--- config.mk ---
export PLATFORM = ihp-sg13g2
export DESIGN_NAME = alu_logic_sequencer
export DESIGN_NICKNAME = d
export VERILOG_FILES = /design/src/rtl/alu_pkg.sv /design/src/rtl/alu_settle_counter.sv /design/src/rtl/alu_logic_sequencer.sv
export SDC_FILE = /design/constraint.sdc
export NUM_CORES = 1
export LEC_CHECK = 0
export ABC_CLOCK_PERIOD_IN_PS = 2150
export BUFFER_PORTS_ARGS = -buffer_cell sg13g2_buf_2
export CORE_UTILIZATION = 30
export CTS_CLUSTER_SIZE = 7
export DETAILED_ROUTE_END_ITERATION = 10
export PLACE_DENSITY = 0.58
export SLEW_MARGIN = 20
export SYNTH_ARGS = -nofsm -noshare
export SYNTH_HDL_FRONTEND = slang
export SYNTH_SLANG_ARGS = --single-unit
--- constraint.sdc ---
create_clock -name clk -period 2.15 [get_ports clk]
set_input_delay 0.1075 -clock clk [delete_from_list [all_inputs] [get_ports clk]]
set_output_delay 0.1075 -clock clk [all_outputs]
set_load 0.03 [all_outputs]
--- src/rtl/alu_pkg.sv ---
// Shared types for the logic-unit sequencer: op encoding, FSM states and
// the settle-counter width.
package alu_pkg;

  localparam int DATA_W_DEF = 8;
  localparam int CNT_W      = 4;

  typedef enum logic [1:0] {
    OP_AND    = 2'b00,
    OP_OR     = 2'b01,
    OP_NOTCAT = 2'b10,
    OP_XOR    = 2'b11
  } op_e;

  typedef enum logic [1:0] {
    ST_IDLE,
    ST_GET_Y,
    ST_EXEC,
    ST_DONE
  } state_e;

  // Counter preload so that lu_z is sampled on the wait_cycles-th EXEC edge.
  function automatic logic [CNT_W-1:0] settle_load(input int wait_cycles);
    return CNT_W'(wait_cycles - 1);
  endfunction

endpackage

--- src/rtl/alu_settle_counter.sv ---
// Loadable down-counter with a zero flag; gates a stage until its
// combinational source has settled.
module alu_settle_counter #(
  parameter int CNT_W = 4
) (
  input  logic             clk,
  input  logic             rst,
  input  logic             load_i,
  input  logic [CNT_W-1:0] load_val_i,
  input  logic             dec_i,
  output logic             zero_o
);

  logic [CNT_W-1:0] cnt_q;
  logic [CNT_W-1:0] cnt_d;

  always_comb begin
    cnt_d = cnt_q;
    if (load_i) begin
      cnt_d = load_val_i;
    end else if (dec_i && (cnt_q != '0)) begin
      cnt_d = cnt_q - 1'b1;
    end
  end

  always_ff @(posedge clk) begin
    if (rst) begin
      cnt_q <= '0;
    end else begin
      cnt_q <= cnt_d;
    end
  end

  assign zero_o = (cnt_q == '0);

endmodule

--- src/rtl/alu_logic_sequencer.sv ---
// Two-beat operand loader, settle-time holder and result register for the
// 8-bit logic unit. Optional parity checking under ALU_SEQ_PARITY_EN.
module alu_logic_sequencer
  import alu_pkg::*;
#(
  parameter int DATA_W      = DATA_W_DEF,
  parameter int WAIT_CYCLES = 2
) (
  input  logic                clk,
  input  logic                rst,
  input  logic                in_valid,
  output logic                in_ready,
  input  logic [DATA_W-1:0]   in_data,
  input  logic [1:0]          in_op,
  output logic [DATA_W-1:0]   lu_x,
  output logic [DATA_W-1:0]   lu_y,
  output logic [1:0]          lu_s,
  input  logic [2*DATA_W-1:0] lu_z,
  output logic                out_valid,
  input  logic                out_ready,
  output logic [2*DATA_W-1:0] out_z,
  output logic                out_zero,
  output logic                out_sign
`ifdef ALU_SEQ_PARITY_EN
  ,
  input  logic                in_par,
  output logic                out_parity,
  output logic                par_err
`endif
);

  localparam logic [CNT_W-1:0] SETTLE_LOAD = settle_load(WAIT_CYCLES);

  state_e              state_q;
  logic                in_ready_q;
  logic                out_valid_q;
  logic [DATA_W-1:0]   lu_x_q;
  logic [DATA_W-1:0]   lu_y_q;
  op_e                 lu_s_q;
  logic [2*DATA_W-1:0] out_z_q;
  logic                out_zero_q;
  logic                out_sign_q;

  logic beat_acc;
  logic cnt_load;
  logic cnt_dec;
  logic cnt_zero;
  logic capture;

  assign beat_acc = in_valid && in_ready_q;
  assign cnt_load = (state_q == ST_GET_Y) && beat_acc;
  assign cnt_dec  = (state_q == ST_EXEC);
  assign capture  = (state_q == ST_EXEC) && cnt_zero;

  alu_settle_counter #(
    .CNT_W (CNT_W)
  ) u_settle (
    .clk        (clk),
    .rst        (rst),
    .load_i     (cnt_load),
    .load_val_i (SETTLE_LOAD),
    .dec_i      (cnt_dec),
    .zero_o     (cnt_zero)
  );

  // NOTE: sequential state uses non-blocking assignments only, so every
  // register samples the pre-edge values regardless of statement order.
  always_ff @(posedge clk) begin
    if (rst) begin
      state_q     <= ST_IDLE;
      in_ready_q  <= 1'b1;
      out_valid_q <= 1'b0;
      lu_x_q      <= '0;
      lu_y_q      <= '0;
      lu_s_q      <= OP_AND;
      out_z_q     <= '0;
      out_zero_q  <= 1'b0;
      out_sign_q  <= 1'b0;
    end else begin
      case (state_q)
        ST_IDLE: begin
          if (beat_acc) begin
            lu_x_q  <= in_data;
            lu_s_q  <= op_e'(in_op);
            state_q <= ST_GET_Y;
          end
        end
        ST_GET_Y: begin
          if (beat_acc) begin
            lu_y_q     <= in_data;
            in_ready_q <= 1'b0;
            state_q    <= ST_EXEC;
          end
        end
        ST_EXEC: begin
          if (cnt_zero) begin
            out_z_q     <= lu_z;
            out_zero_q  <= (lu_z == '0);
            out_sign_q  <= lu_z[2*DATA_W-1];
            out_valid_q <= 1'b1;
            state_q     <= ST_DONE;
          end
        end
        ST_DONE: begin
          // in_ready rises with the IDLE entry, so a new X lands one cycle later.
          if (out_valid_q && out_ready) begin
            out_valid_q <= 1'b0;
            in_ready_q  <= 1'b1;
            state_q     <= ST_IDLE;
          end
        end
        default: begin
          state_q <= ST_IDLE;
        end
      endcase
    end
  end

`ifdef ALU_SEQ_PARITY_EN
  logic out_parity_q;
  logic par_err_q;

  always_ff @(posedge clk) begin
    if (rst) begin
      out_parity_q <= 1'b0;
      par_err_q    <= 1'b0;
    end else begin
      if (capture) begin
        out_parity_q <= ^lu_z;
      end
      // Mismatched beats are still accepted; the error is only recorded.
      if (beat_acc && ((^in_data) != in_par)) begin
        par_err_q <= 1'b1;
      end
    end
  end

  assign out_parity = out_parity_q;
  assign par_err    = par_err_q;
`endif

  assign in_ready  = in_ready_q;
  assign out_valid = out_valid_q;
  assign lu_x      = lu_x_q;
  assign lu_y      = lu_y_q;
  assign lu_s      = lu_s_q;
  assign out_z     = out_z_q;
  assign out_zero  = out_zero_q;
  assign out_sign  = out_sign_q;

endmodule
-- After elaboration in Yosys (flattened, before gate mapping)
Cells that the tools add are included.
W data, S select, Z words.
- flip-flop bits (word level): 44
- bits of input ports: 30
- output and inout port bits: 38
- logic and storage cells: 50
- $add $sub $neg: 1
- equality and inequality tests: 7
- muxes and demuxes: 13
- reductions and logical operators: 18
- operators by type and width (cell ; count):
    $logic_not A16 Y1 ; 1
    $mux W2 ; 4
    $ne A2 B2 Y1 const B ; 4
    $pmux W2 S4 ; 1
    $mux W1 ; 6
    $reduce_and A2 Y1 ; 3
    $reduce_and A3 Y1 ; 2
    $reduce_bool A2 Y1 ; 3
    $eq A2 B2 Y1 const B ; 2
    $logic_and A1 B1 Y1 ; 4
    $logic_not A4 Y1 ; 1
    $pmux W1 S2 ; 2
    $reduce_and A4 Y1 ; 1
    $reduce_bool A4 Y1 ; 1
    $sub A4 B1 Y4 const B ; 1
    $eq A2 B1 Y1 const B ; 1
    $logic_not A2 Y1 ; 1
    $reduce_or A2 Y1 ; 1

-- Longest topological paths before layout
Gate-level depths: netlist of run 1.
- depth in word-level cells: 4
- gate-level depth with buffers: 6
- mapped depth without buffers: 4

-- Cells and area by module
A second synthesis of run 1 with hierarchy kept.
- cells, all modules: 207
- area, all modules: 3817.5 µm²
- by module, submodules not included (module ; instances ; cells an instance ; area each (µm²) ; seq. area each (µm²)):
    alu_logic_sequencer ; 1 ; 178 ; 3371.1 ; 1910.6
    alu_settle_counter ; 1 ; 29 ; 446.3 ; 196.0

-- Worst setup path before layout of run 1
OpenSTA, ideal clock, no wires.
- kind: flip-flop to flip-flop
- from: register in_ready_q, in the netlist in_ready
- to: register in_ready_q, in the netlist in_ready
- setup time: 0.119 ns
- arrival time: 0.830 ns
- data required time: 2.031 ns
- setup slack: 1.201 ns
- stages on the path, launching flop included: 6
- buffers on the path: 2
- clock period less this slack: 0.949 ns
- path through: dfrbpq_1 > nand3b_1 > buf_1 > or2_1 > buf_2 > a21o_1
- cells in the longest elaborated chain, start to end: 3
- ends and longest elaborated chain (element ; RTL line ; source):
    from (decl) ; alu_logic_sequencer.sv:35 ; logic in_ready_q;
    from (signal assigned) ; alu_logic_sequencer.sv:71 ; in_ready_q <= 1'b1;
    from (signal assigned) ; alu_logic_sequencer.sv:91 ; in_ready_q <= 1'b0;
    from (signal assigned) ; alu_logic_sequencer.sv:108 ; in_ready_q <= 1'b1;
    $logic_and A1 B1 Y1 ; alu_logic_sequencer.sv:50 ; assign beat_acc = in_valid && in_ready_q;
    $ne A2 B2 Y1 (no source line) ; n/a ;
    $reduce_and A3 Y1 (no source line) ; n/a ;
Every way passes these cells.
A chain may end at the register's enable or synchronous reset.

-- Worst setup path after layout of run 1
- from: register state_q[1]
- to: register out_z_q[3], in the netlist out_z[3]
- cells in the longest elaborated chain, start to end: 2
- ends and longest elaborated chain (element ; RTL line ; source):
    from (decl) ; alu_logic_sequencer.sv:34 ; state_e state_q;
    from (signal assigned) ; alu_logic_sequencer.sv:70 ; state_q <= ST_IDLE;
    from (signal assigned) ; alu_logic_sequencer.sv:85 ; state_q <= ST_GET_Y;
    from (signal assigned) ; alu_logic_sequencer.sv:92 ; state_q <= ST_EXEC;
    $eq A2 B2 Y1 ; alu_logic_sequencer.sv:80 ; case (state_q)
    $reduce_and A2 Y1 (no source line) ; n/a ;
    to (signal assigned) ; alu_logic_sequencer.sv:97 ; out_z_q <= lu_z;
    to (decl) ; alu_logic_sequencer.sv:40 ; logic [2*DATA_W-1:0] out_z_q;
Every way passes these cells.

==> metrics, run 1 <==
CP max FO 8; Req. time, crit path approximately 2.3 ns; Yosys cell types 25; Avg Synthesized Cell Area approximately 17 sq um; startpoint types flop; Critical R2R Launch state_q[1]; CTS tree built; initial antenna violation count 0; Layout Skew slightly above 0.006 ns; die boundary width around 140 microns; setup TNS 0 ns; Worst Setup EP out_z[3]; global route overflow 0; WL Metal2 4.11 mm; vias in the first global route 1764; clock buffer depth 2; vias per inst slightly below 5; setup ws final ~0.96 ns; warning count from the yosys run 1; status finished clean; setup repair after global routing missed its margin no; H-tree depth 3; WL final 7.17 mm; Final Cycle Share 55.5%; clk root buf buf_4; Tapcells 0; largest net degree at the start of global routing 9; CTS Hold Buffers Added 0; share of cells above drive strength 1 24.1%; IO Port Bufs 67; CP max stage delay roughly 0.22 ns; Pins Over Slew Limit 0; ys flop type dfrbpq_1; max_cap viols 0; Clock Sinks 43; worst-margin pin slew approximately 0.26 ns; slowest cell on the critical path dfrbpq_1; Ant. Diodes 0; core area roughly 11000 sq um; die height around 140 microns; area growth from synthesis to layout 29.9%; ANT nets after route 0; die area slightly above 20000 sq um; Avg WL per Cell around 22 microns; FF-to-FF setup slack ~0.96 ns; post-CTS setup buffers 0; Final setup viols 0; max-fanout violation count 0; post-synthesis cell area between 3000 and 4000 sq um; Fmax around 840 MHz; Seq/Total Area, Yosys between 60% and 70%; crit path cell chain nand2b_1, nor3_2, buf_1, buf_1, nand2_1, a21oi_1; fin crit period around 1.2 ns; Routed Metal4 length approximately 130 microns; most used cell, CP buf_1; DR pass1 iterations 4; Cell Pwr Density between 300 and 400 nW/um^2; final-report hold violation count 0; cts repair resizes 0; Via Count between 1500 and 2000; IO Count between 60 and 70; worst-skew pair later-pin latency roughly 0.23 ns; Starting Density between 30% and 40%; gr usage total 5.14%; headroom to the max-slew limit approximately nine tenths; DRC errors left 0; CP startpoint state_q[1]; RR Endpoint out_z[3]; Num CTS Buffers 9; reg2reg path depth 6; CTS clock-pin slew for the worst setup and hold paths about 0.050 ns; Syn Inst Count approximately 200; Worst Path Arrival between 1 and 1.5 ns; Final Core Density ~40%; DPL Wire Length 5.74 mm; LEAKAGE 435 nW; GPL Wtd Cong ~0.50; crit path kind flop to flop; HP Class primary input to flop; Metal3 wire len between 2 and 3 mm; CP Capture Type flop; first-pass GRT wire length about 11 mm; overall power 0.00169 W; Iter 0 DRT Violations 90; Final nets 355; FF+latch count, synth 43; pre-CTS setup slack about 0.97 ns; # rows 28; Worst VDD drop 3.75 mV
-- synthesized netlist by cell type, drive strengths merged, types with 2 or more instances --
master,n,area [sq um]
nand2,70,508
buf,12,123
nor4,3,32.7
nand2b,2,18.1
or3,2,25.4
mux2,2,36.3
nor2,6,50.8
nor3,4,43.5
a21oi,38,345
o21ai,5,45.4
dfrbpq,43,2110
nand3,3,27.2
inv,7,38.1
-- through the flow --
stage                     area [sq um]  std cells  hold WS [ns]
after floorplan                   3790        246         0.213
after global placement            4370        314         0.286
after detailed placement          4370        314         0.290
after CTS                         4520        328        0.0370
after global routing              4520        328        0.0175
final                             4520        328        0.0498
-- sequential cells by signal, indices dropped and copies added (netlist names) --
| signal | count |
|---|---|
| lu_s | 2 |
| in_ready | 1 |
| u_settle.cnt_q | 4 |
| lu_y | 8 |
| state_q | 2 |
| out_zero | 1 |
| lu_x | 8 |
| out_valid | 1 |
| out_z | 16 |
-- final cells by class --
| cell class | instances | area, sq um |
|---|---|---|
| Sequential cell | 43 | 2110 |
| Multi-Input combinational cell | 141 | 1210 |
| Clock inverter | 5 | 27.2 |
| Inverter | 7 | 38.1 |
| Timing Repair Buffer | 80 | 702 |
| Tie cell | 43 | 312 |
| Fill cell | 751 | 6810 |
| Clock buffer | 9 | 131 |
-- logic make-up after synthesis --
group	synth area share, %
AND/OR/NAND/NOR	21.6
buffers and inverters	4.64
multiplexers	1.04
AO/OA/AOI/OAI	12.0
flip-flops	60.5
other	0.208
-- worst max-delay path, delay by kind of cell (launching register included) --
family | cells | cell delay [ns]
and+or+nand+nor | 3 | 0.41
buffers and inverters | 2 | 0.37
DFF | 1 | 0.22
AOI/OAI and AO/OA | 1 | 0.07
-- per-layer routing --
| layer | vias to the layer above | global-route usage [%] | part of all wire, % |
|---|---|---|---|
| Metal5 | - | 0 | 0 |
| Metal3 | 11 | 7.55 | 41 |
| Metal2 | 690 | 13.7 | 57 |
| Metal1 | 913 | - | - |
| Metal4 | 0 | 0 | 1.9 |
-- worst min-delay path by stage --
stage | from | endpoint | slack (ns) | cells after the start
2_1_floorplan | in_op[0] | lu_s[0] | 0.21 | 2
3_3_place_gp | out_z[12] | out_z[12] | 0.29 | 2
3_5_place_dp | out_z[12] | out_z[12] | 0.29 | 2
4_1_cts | lu_z[12] | out_z[12] | 0.04 | 3
5_1_grt | in_data[5] | lu_y[5] | 0.02 | 3
6_report | in_op[0] | lu_s[0] | 0.05 | 3
-- layout by cell type, fill, tap and decap left out, drive strengths merged --
cell,instances
nor3,4
or2,1
nand3,3
nand2b,2
dfrbpq,43
nand4,1
buf,89
nor4,3
a21o,1
inv,12
or4,1
mux2,2
or3,2
tiehi,43
nor2,6
a221oi,1
nand3b,1
nand2,70
o21ai,5
a21oi,38
-- report_power, final --
group	total [W]	switching, W	internal [W]
logic	0.000191	0.000124	0.0000666
registers	0.00116	0.0000181	0.00114
clock network	0.000346	0.000185	0.000161
total	0.00169	0.000327	0.00137
No activity file was read; power rests on OpenSTA's default activity.
==> run 2: changes to the inputs <==
--- a/config.mk
+++ b/config.mk
@@ -5,12 +5,12 @@
 export SDC_FILE = /design/constraint.sdc
 export NUM_CORES = 1
 export LEC_CHECK = 0
-export ABC_CLOCK_PERIOD_IN_PS = 2150
+export ABC_CLOCK_PERIOD_IN_PS = 990
 export BUFFER_PORTS_ARGS = -buffer_cell sg13g2_buf_2
 export CORE_UTILIZATION = 30
 export CTS_CLUSTER_SIZE = 7
 export DETAILED_ROUTE_END_ITERATION = 10
-export PLACE_DENSITY = 0.58
+export PLACE_DENSITY = 0.6
 export SLEW_MARGIN = 20
 export SYNTH_ARGS = -nofsm -noshare
 export SYNTH_HDL_FRONTEND = slang
==> constraint.sdc (replaced) <==
create_clock -name clk -period 0.99 [get_ports clk]
set_input_delay 0.0495 -clock clk [delete_from_list [all_inputs] [get_ports clk]]
set_output_delay 0.0495 -clock clk [all_outputs]
set_load 0.03 [all_outputs]
==> run 2 against run 1 <==
Against the previous run:
- first-iteration DRC count is 5.6% lower
- global-route usage is 0.080 points higher
- routed wire length is 5.4% higher
- largest cell class unchanged
- register-to-register slack worse by 0.93 ns
- sequential power is 120% higher
- via count is 11% higher
- highest routed layer is now Metal5
- critical path type unchanged
==> metrics, run 2 (synthesis gave the netlist of run 1 again) <==
status finished clean (unchanged); Fillers 697 (was 751); LEAKAGE 410 nW (was 435 nW); most common cell after layout, fill and taps aside buf_2 (was nand2_1); Layout Skew 0.00668 ns (was 0.00617 ns); Worst VDD drop 7.26 mV (was 3.75 mV); die boundary width 143 microns (unchanged); CP Capture Type flop (unchanged); DR pass1 iterations 4 (unchanged); H-tree depth 3 (unchanged); Cell Pwr Density 734 nW/um^2 (was 374 nW/um^2); Via Count 1787 (was 1614); share of cells above drive strength 1 26.7% (was 24.1%); fin crit period 0.959 ns (was 1.19 ns); Layout Cell Area excl Fill 5190 sq um (was 4520 sq um); sequential share of power 65.8% (was 68.3%); Internal 0.00308 W (was 0.00137 W); startpoint types flop (unchanged); DPL Wire Length 5.65 mm (was 5.74 mm); DP Area 4510 sq um (was 4370 sq um); first-pass GRT wire length 11.8 mm (was 11.3 mm); IO Count 68 (unchanged); ANT nets after route 0 (unchanged); Ant. Diodes 0 (unchanged); WL final 7.55 mm (was 7.17 mm); Worst Path Arrival 1.06 ns (was 1.30 ns); DRC errors left 0 (unchanged); Psw 0.000732 W (was 0.000327 W); GPL Wtd Cong 0.520 (was 0.500); CTS clock-pin slew for the worst setup and hold paths 0.04 ns (was 0.05 ns); commonest non-fill, non-tap cells in the layout buf_2, nand2_1, tiehi (was nand2_1, buf_2, dfrbpq_1, tiehi, a21oi_1); setup repair after global routing missed its margin yes (was no); area growth from synthesis to layout 49.1% (was 29.9%); # rows 28 (unchanged); Final setup viols 0 (unchanged); worst-skew pair later-pin latency 0.23 ns (about the same); combinational share of power 14.6% (was 11.3%); largest net degree at the start of global routing 9 (unchanged); CP max FO 5 (was 8); Tapcells 0 (unchanged); global route overflow 0 (unchanged); initial antenna violation count 0 (unchanged); vias in the first global route 1871 (was 1764); setup TNS 0 ns (unchanged); Num CTS Buffers 9 (unchanged); worst-margin pin slew 0.187 ns (was 0.257 ns); WL Metal2 4.40 mm (was 4.11 mm); die area 20400 sq um (unchanged); Sw Ratio 19.2% (was 19.3%); Largest register FFs 16 (unchanged); gr usage total 5.22% (was 5.14%); Finished Layout Cells 371 (was 328); CTS tree built (unchanged); headroom to the max-slew limit 92.5% (was 89.7%); core area 11300 sq um (unchanged); final-report hold violation count 0 (unchanged); Fmax 1040 MHz (was 838 MHz); vias per inst 4.82 (was 4.92); Starting Density 30.7% (unchanged); max-fanout violation count 0 (unchanged); Iter 0 DRT Violations 85 (was 90); die height 143 microns (unchanged); Final nets 398 (was 355); Clock Sinks 43 (unchanged); Post-Place Cells 326 (was 314); Routed Metal4 length 60 microns (was 133 microns); Pins Over Slew Limit 0 (unchanged); HP Class primary input to flop (unchanged); Req. time, crit path 1.09 ns (was 2.25 ns); Final Cycle Share 96.9% (was 55.5%); IO Port Bufs 67 (unchanged); crit path kind flop to flop (unchanged); clk root buf buf_4 (unchanged); Avg WL per Cell 20.4 microns (was 21.8 microns); max_cap viols 0 (unchanged); Metal3 wire len 3.07 mm (was 2.92 mm); clock buffer depth 2 (unchanged); Clk pwr share 19.6% (was 20.4%)
-- run 2: worst max-delay path, cell delays in order, from the launching register on --
cell and delay (ns):
dfrbpq_2 0.20, or3_1 0.18, or3_1 0.20, or4_1 0.19, o21ai_1 0.08
-- run 2: area by class of cell --
class / instances / area, sq um / area share, %
sequential: 43 / 2110 / 40.7
inverter: 7 / 38.1 / 0.734
clock buffer: 9 / 131 / 2.52
tie: 43 / 312 / 6.01
multi-input combinational: 141 / 1230 / 23.7
timing repair buffer: 123 / 1340 / 25.8
clock inverter: 5 / 27.2 / 0.524
-- run 2: timing repair --
item / in CTS / in global routing
endpoints found under the hold margin: 33 / 0
resized for setup: 1 / 14
endpoints found under the setup margin: 8 / 34
hold buffers: 27 / 0
setup buffers: 0 / 4
pin swaps: 0 / 1
-- run 2: power groups by stage --
stage / logic, W / registers, W / clock network, W
2_1_floorplan: 0.000193 / 0.00261 / 0
3_3_place_gp: 0.000470 / 0.00254 / 0
3_5_place_dp: 0.000471 / 0.00254 / 0
4_1_cts: 0.000538 / 0.00251 / 0.000795
5_1_grt: 0.000611 / 0.00251 / 0.000861
6_report: 0.000556 / 0.00251 / 0.000747
-- run 2: layer usage --
metal   part of all wire (%)  global-route usage (%)
Metal2                    58                    13.6
Metal3                    41                    7.91
Metal4                  0.79                       0
Metal5                  0.33                       0
-- run 2: path summary, 6_finish.rpt --
check | end | slack [ns] | startpoint | cells past startpoint
setup / recovery | out_zero | 0.03 | u_settle.cnt_q[1] | 4
hold / removal | out_valid | 0.14 | out_ready | 4
setup reg to reg | out_zero | 0.03 | u_settle.cnt_q[1] | 4
hold reg to reg | out_zero | 0.29 | out_zero | 2
-- run 2: metrics by stage --
stage          util, %  power (W)  setup slack [ns]  hold WS, ns
6_report          45.8    0.00381            0.0307        0.137
5_1_grt           45.8    0.00398           -0.0244        0.133
4_1_cts           45.1    0.00384           0.00858        0.121
3_5_place_dp      39.8    0.00301           -0.0134        0.230
3_3_place_gp      39.8    0.00301          -0.00345        0.221
2_1_floorplan        -    0.00280            0.0408        0.155
==> run 3: changes to the inputs <==
==> constraint.sdc (replaced) <==
create_clock -name clk -period 0.99 [get_ports clk]
set_input_delay 0.099 -clock clk [delete_from_list [all_inputs] [get_ports clk]]
set_output_delay 0.099 -clock clk [all_outputs]
set_load 0.03 [all_outputs]
==> run 3 against run 2 <==
Against the previous run:
- first-iteration DRC count is 36% lower
- hold slack worse by 0.099 ns
- global-route usage is 0.15 points lower
- sequential share of layout area is 2.1 points higher
- cell area is 5.1% lower
- flip-flop and latch count stayed put
- worst setup slack worse by 0.019 ns
- largest power group unchanged
- utilization is 2.3 points lower
- non-clock buffer count is 22 lower
- combinational power is 6.1% lower
==> metrics, run 3 (synthesis gave the netlist of run 1 again) <==
Fmax 1020 MHz (was 1040 MHz); Final Cycle Share 98.8% (was 96.9%); LEAKAGE 416 nW (was 410 nW); gr usage total 5.07% (was 5.22%); commonest non-fill, non-tap cells in the layout buf_2, nand2_1, tiehi (unchanged); max-fanout violation count 0 (unchanged); core area 11300 sq um (unchanged); # rows 28 (unchanged); Avg WL per Cell 21.1 microns (was 20.4 microns); Worst Path Arrival 1.08 ns (was 1.06 ns); Critical R2R Launch u_settle.cnt_q[2] (was u_settle.cnt_q[1]); die area 20400 sq um (unchanged); Cell Pwr Density 768 nW/um^2 (was 734 nW/um^2); largest net degree at the start of global routing 9 (unchanged); CP Capture Type flop (unchanged); Num CTS Buffers 9 (unchanged); Pins Over Slew Limit 0 (unchanged); IO Port Bufs 67 (unchanged); Ant. Diodes 0 (unchanged); share of cells above drive strength 1 37.0% (was 26.7%); worst-margin pin slew 0.205 ns (was 0.187 ns); DPL Wire Length 5.80 mm (was 5.65 mm); worst-skew pair later-pin latency 0.23 ns (about the same); most common cell after layout, fill and taps aside buf_2 (unchanged); Starting Density 30.7% (unchanged); Worst VDD drop 8.60 mV (was 7.26 mV); startpoint types flop (unchanged); setup ws final 0.0118 ns (was 0.0307 ns); clk root buf buf_4 (unchanged); H-tree depth 3 (unchanged); headroom to the max-slew limit 91.8% (was 92.5%); status finished clean (unchanged); Final nets 376 (was 398); Fillers 734 (was 697); CP startpoint u_settle.cnt_q[2] (was u_settle.cnt_q[1]); die boundary width 143 microns (unchanged); Layout Skew 0.00549 ns (was 0.00668 ns); Final setup viols 0 (unchanged); CTS clock-pin slew for the worst setup and hold paths 0.05 ns (was 0.04 ns); IO Count 68 (unchanged); Req. time, crit path 1.09 ns (about the same); die height 143 microns (unchanged); Tapcells 0 (unchanged); CTS Hold Buffers Added 0 (was 27); Via Count 1703 (was 1787); HP Class primary input to flop (unchanged); Clock Sinks 43 (unchanged); vias in the first global route 1822 (was 1871); Iter 0 DRT Violations 54 (was 85); pre-CTS setup slack -0.0165 ns (was -0.0134 ns); CTS tree built (unchanged); GPL Wtd Cong 0.520 (about the same); final-report hold violation count 0 (unchanged); WL final 7.35 mm (was 7.55 mm); first-pass GRT wire length 11.2 mm (was 11.8 mm); crit path kind flop to flop (unchanged); global route overflow 0 (unchanged); Hold Startpoint in_op[1] (was out_ready); ANT nets after route 0 (unchanged); fin crit period 0.978 ns (was 0.959 ns); max_cap viols 0 (unchanged); clock buffer depth 2 (unchanged); initial antenna violation count 0 (unchanged); vias per inst 4.88 (was 4.82); Largest register FFs 16 (unchanged); area growth from synthesis to layout 41.5% (was 49.1%); WHS 0.0388 ns (was 0.137 ns); DR pass1 iterations 4 (unchanged); CP max FO 5 (unchanged); setup repair after global routing missed its margin yes (unchanged); DRC errors left 0 (unchanged)
run 3: metal layers:
metal | wire length (microns) | vias to the layer above | track usage (%)
Metal1 | - | 956 | -
Metal2 | 4260 | 727 | 13.5
Metal3 | 2990 | 18 | 7.48
Metal4 | 97 | 2 | 0
Metal5 | 4 | - | 0
run 3: worst paths after layout:
path                                  to  slack, ns  depth (start not counted)
worst min register to register   lu_x[2]       0.30                          2
worst max register to register  out_z[1]       0.01                          6
worst min-delay path             lu_s[1]       0.04                          3
worst max-delay path            out_z[1]       0.01                          6
run 3: final cells by class:
| type | count | area [sq um] | area share [%] |
|---|---|---|---|
| Sequential cell | 43 | 2110 | 42.8 |
| Clock buffer | 9 | 131 | 2.65 |
| Tie cell | 43 | 312 | 6.33 |
| Multi-Input combinational cell | 141 | 1370 | 27.8 |
| Timing Repair Buffer | 101 | 938 | 19.0 |
| Clock inverter | 5 | 27.2 | 0.552 |
| Inverter | 7 | 38.1 | 0.773 |
run 3: repair_timing:
item / in CTS / in global routing
setup buffers: 2 / 7
setup endpoints to repair: 9 / 36
resized for setup: 2 / 44
pin swaps: 2 / 18
run 3: power by group:
part | internal [W] | switching (W) | total, W
logic | 0.000210 | 0.000312 | 0.000522
registers | 0.00247 | 0.0000341 | 0.00251
clock network | 0.000349 | 0.000404 | 0.000754
run 3: per-stage QoR:
step           std cells  setup TNS, ns  utilization, %  total power [W]  instance area (sq um)
2_1_floorplan        246              0               -          0.00280                   3790
3_3_place_gp         326        -0.0192            39.8          0.00300                   4510
3_5_place_dp         326        -0.0519            39.8          0.00301                   4510
4_1_cts              342              0            41.4          0.00377                   4680
5_1_grt              349         -0.705            43.5          0.00395                   4930
6_report             349              0            43.5          0.00378                   4930
run 3: critical path, cell delays in order (launching register included):
cell	delay, ns
dfrbpq_2	0.19
or3_1	0.16
buf_2	0.09
nor3_2	0.13
buf_4	0.16
nand2_1	0.06
a21oi_1	0.06
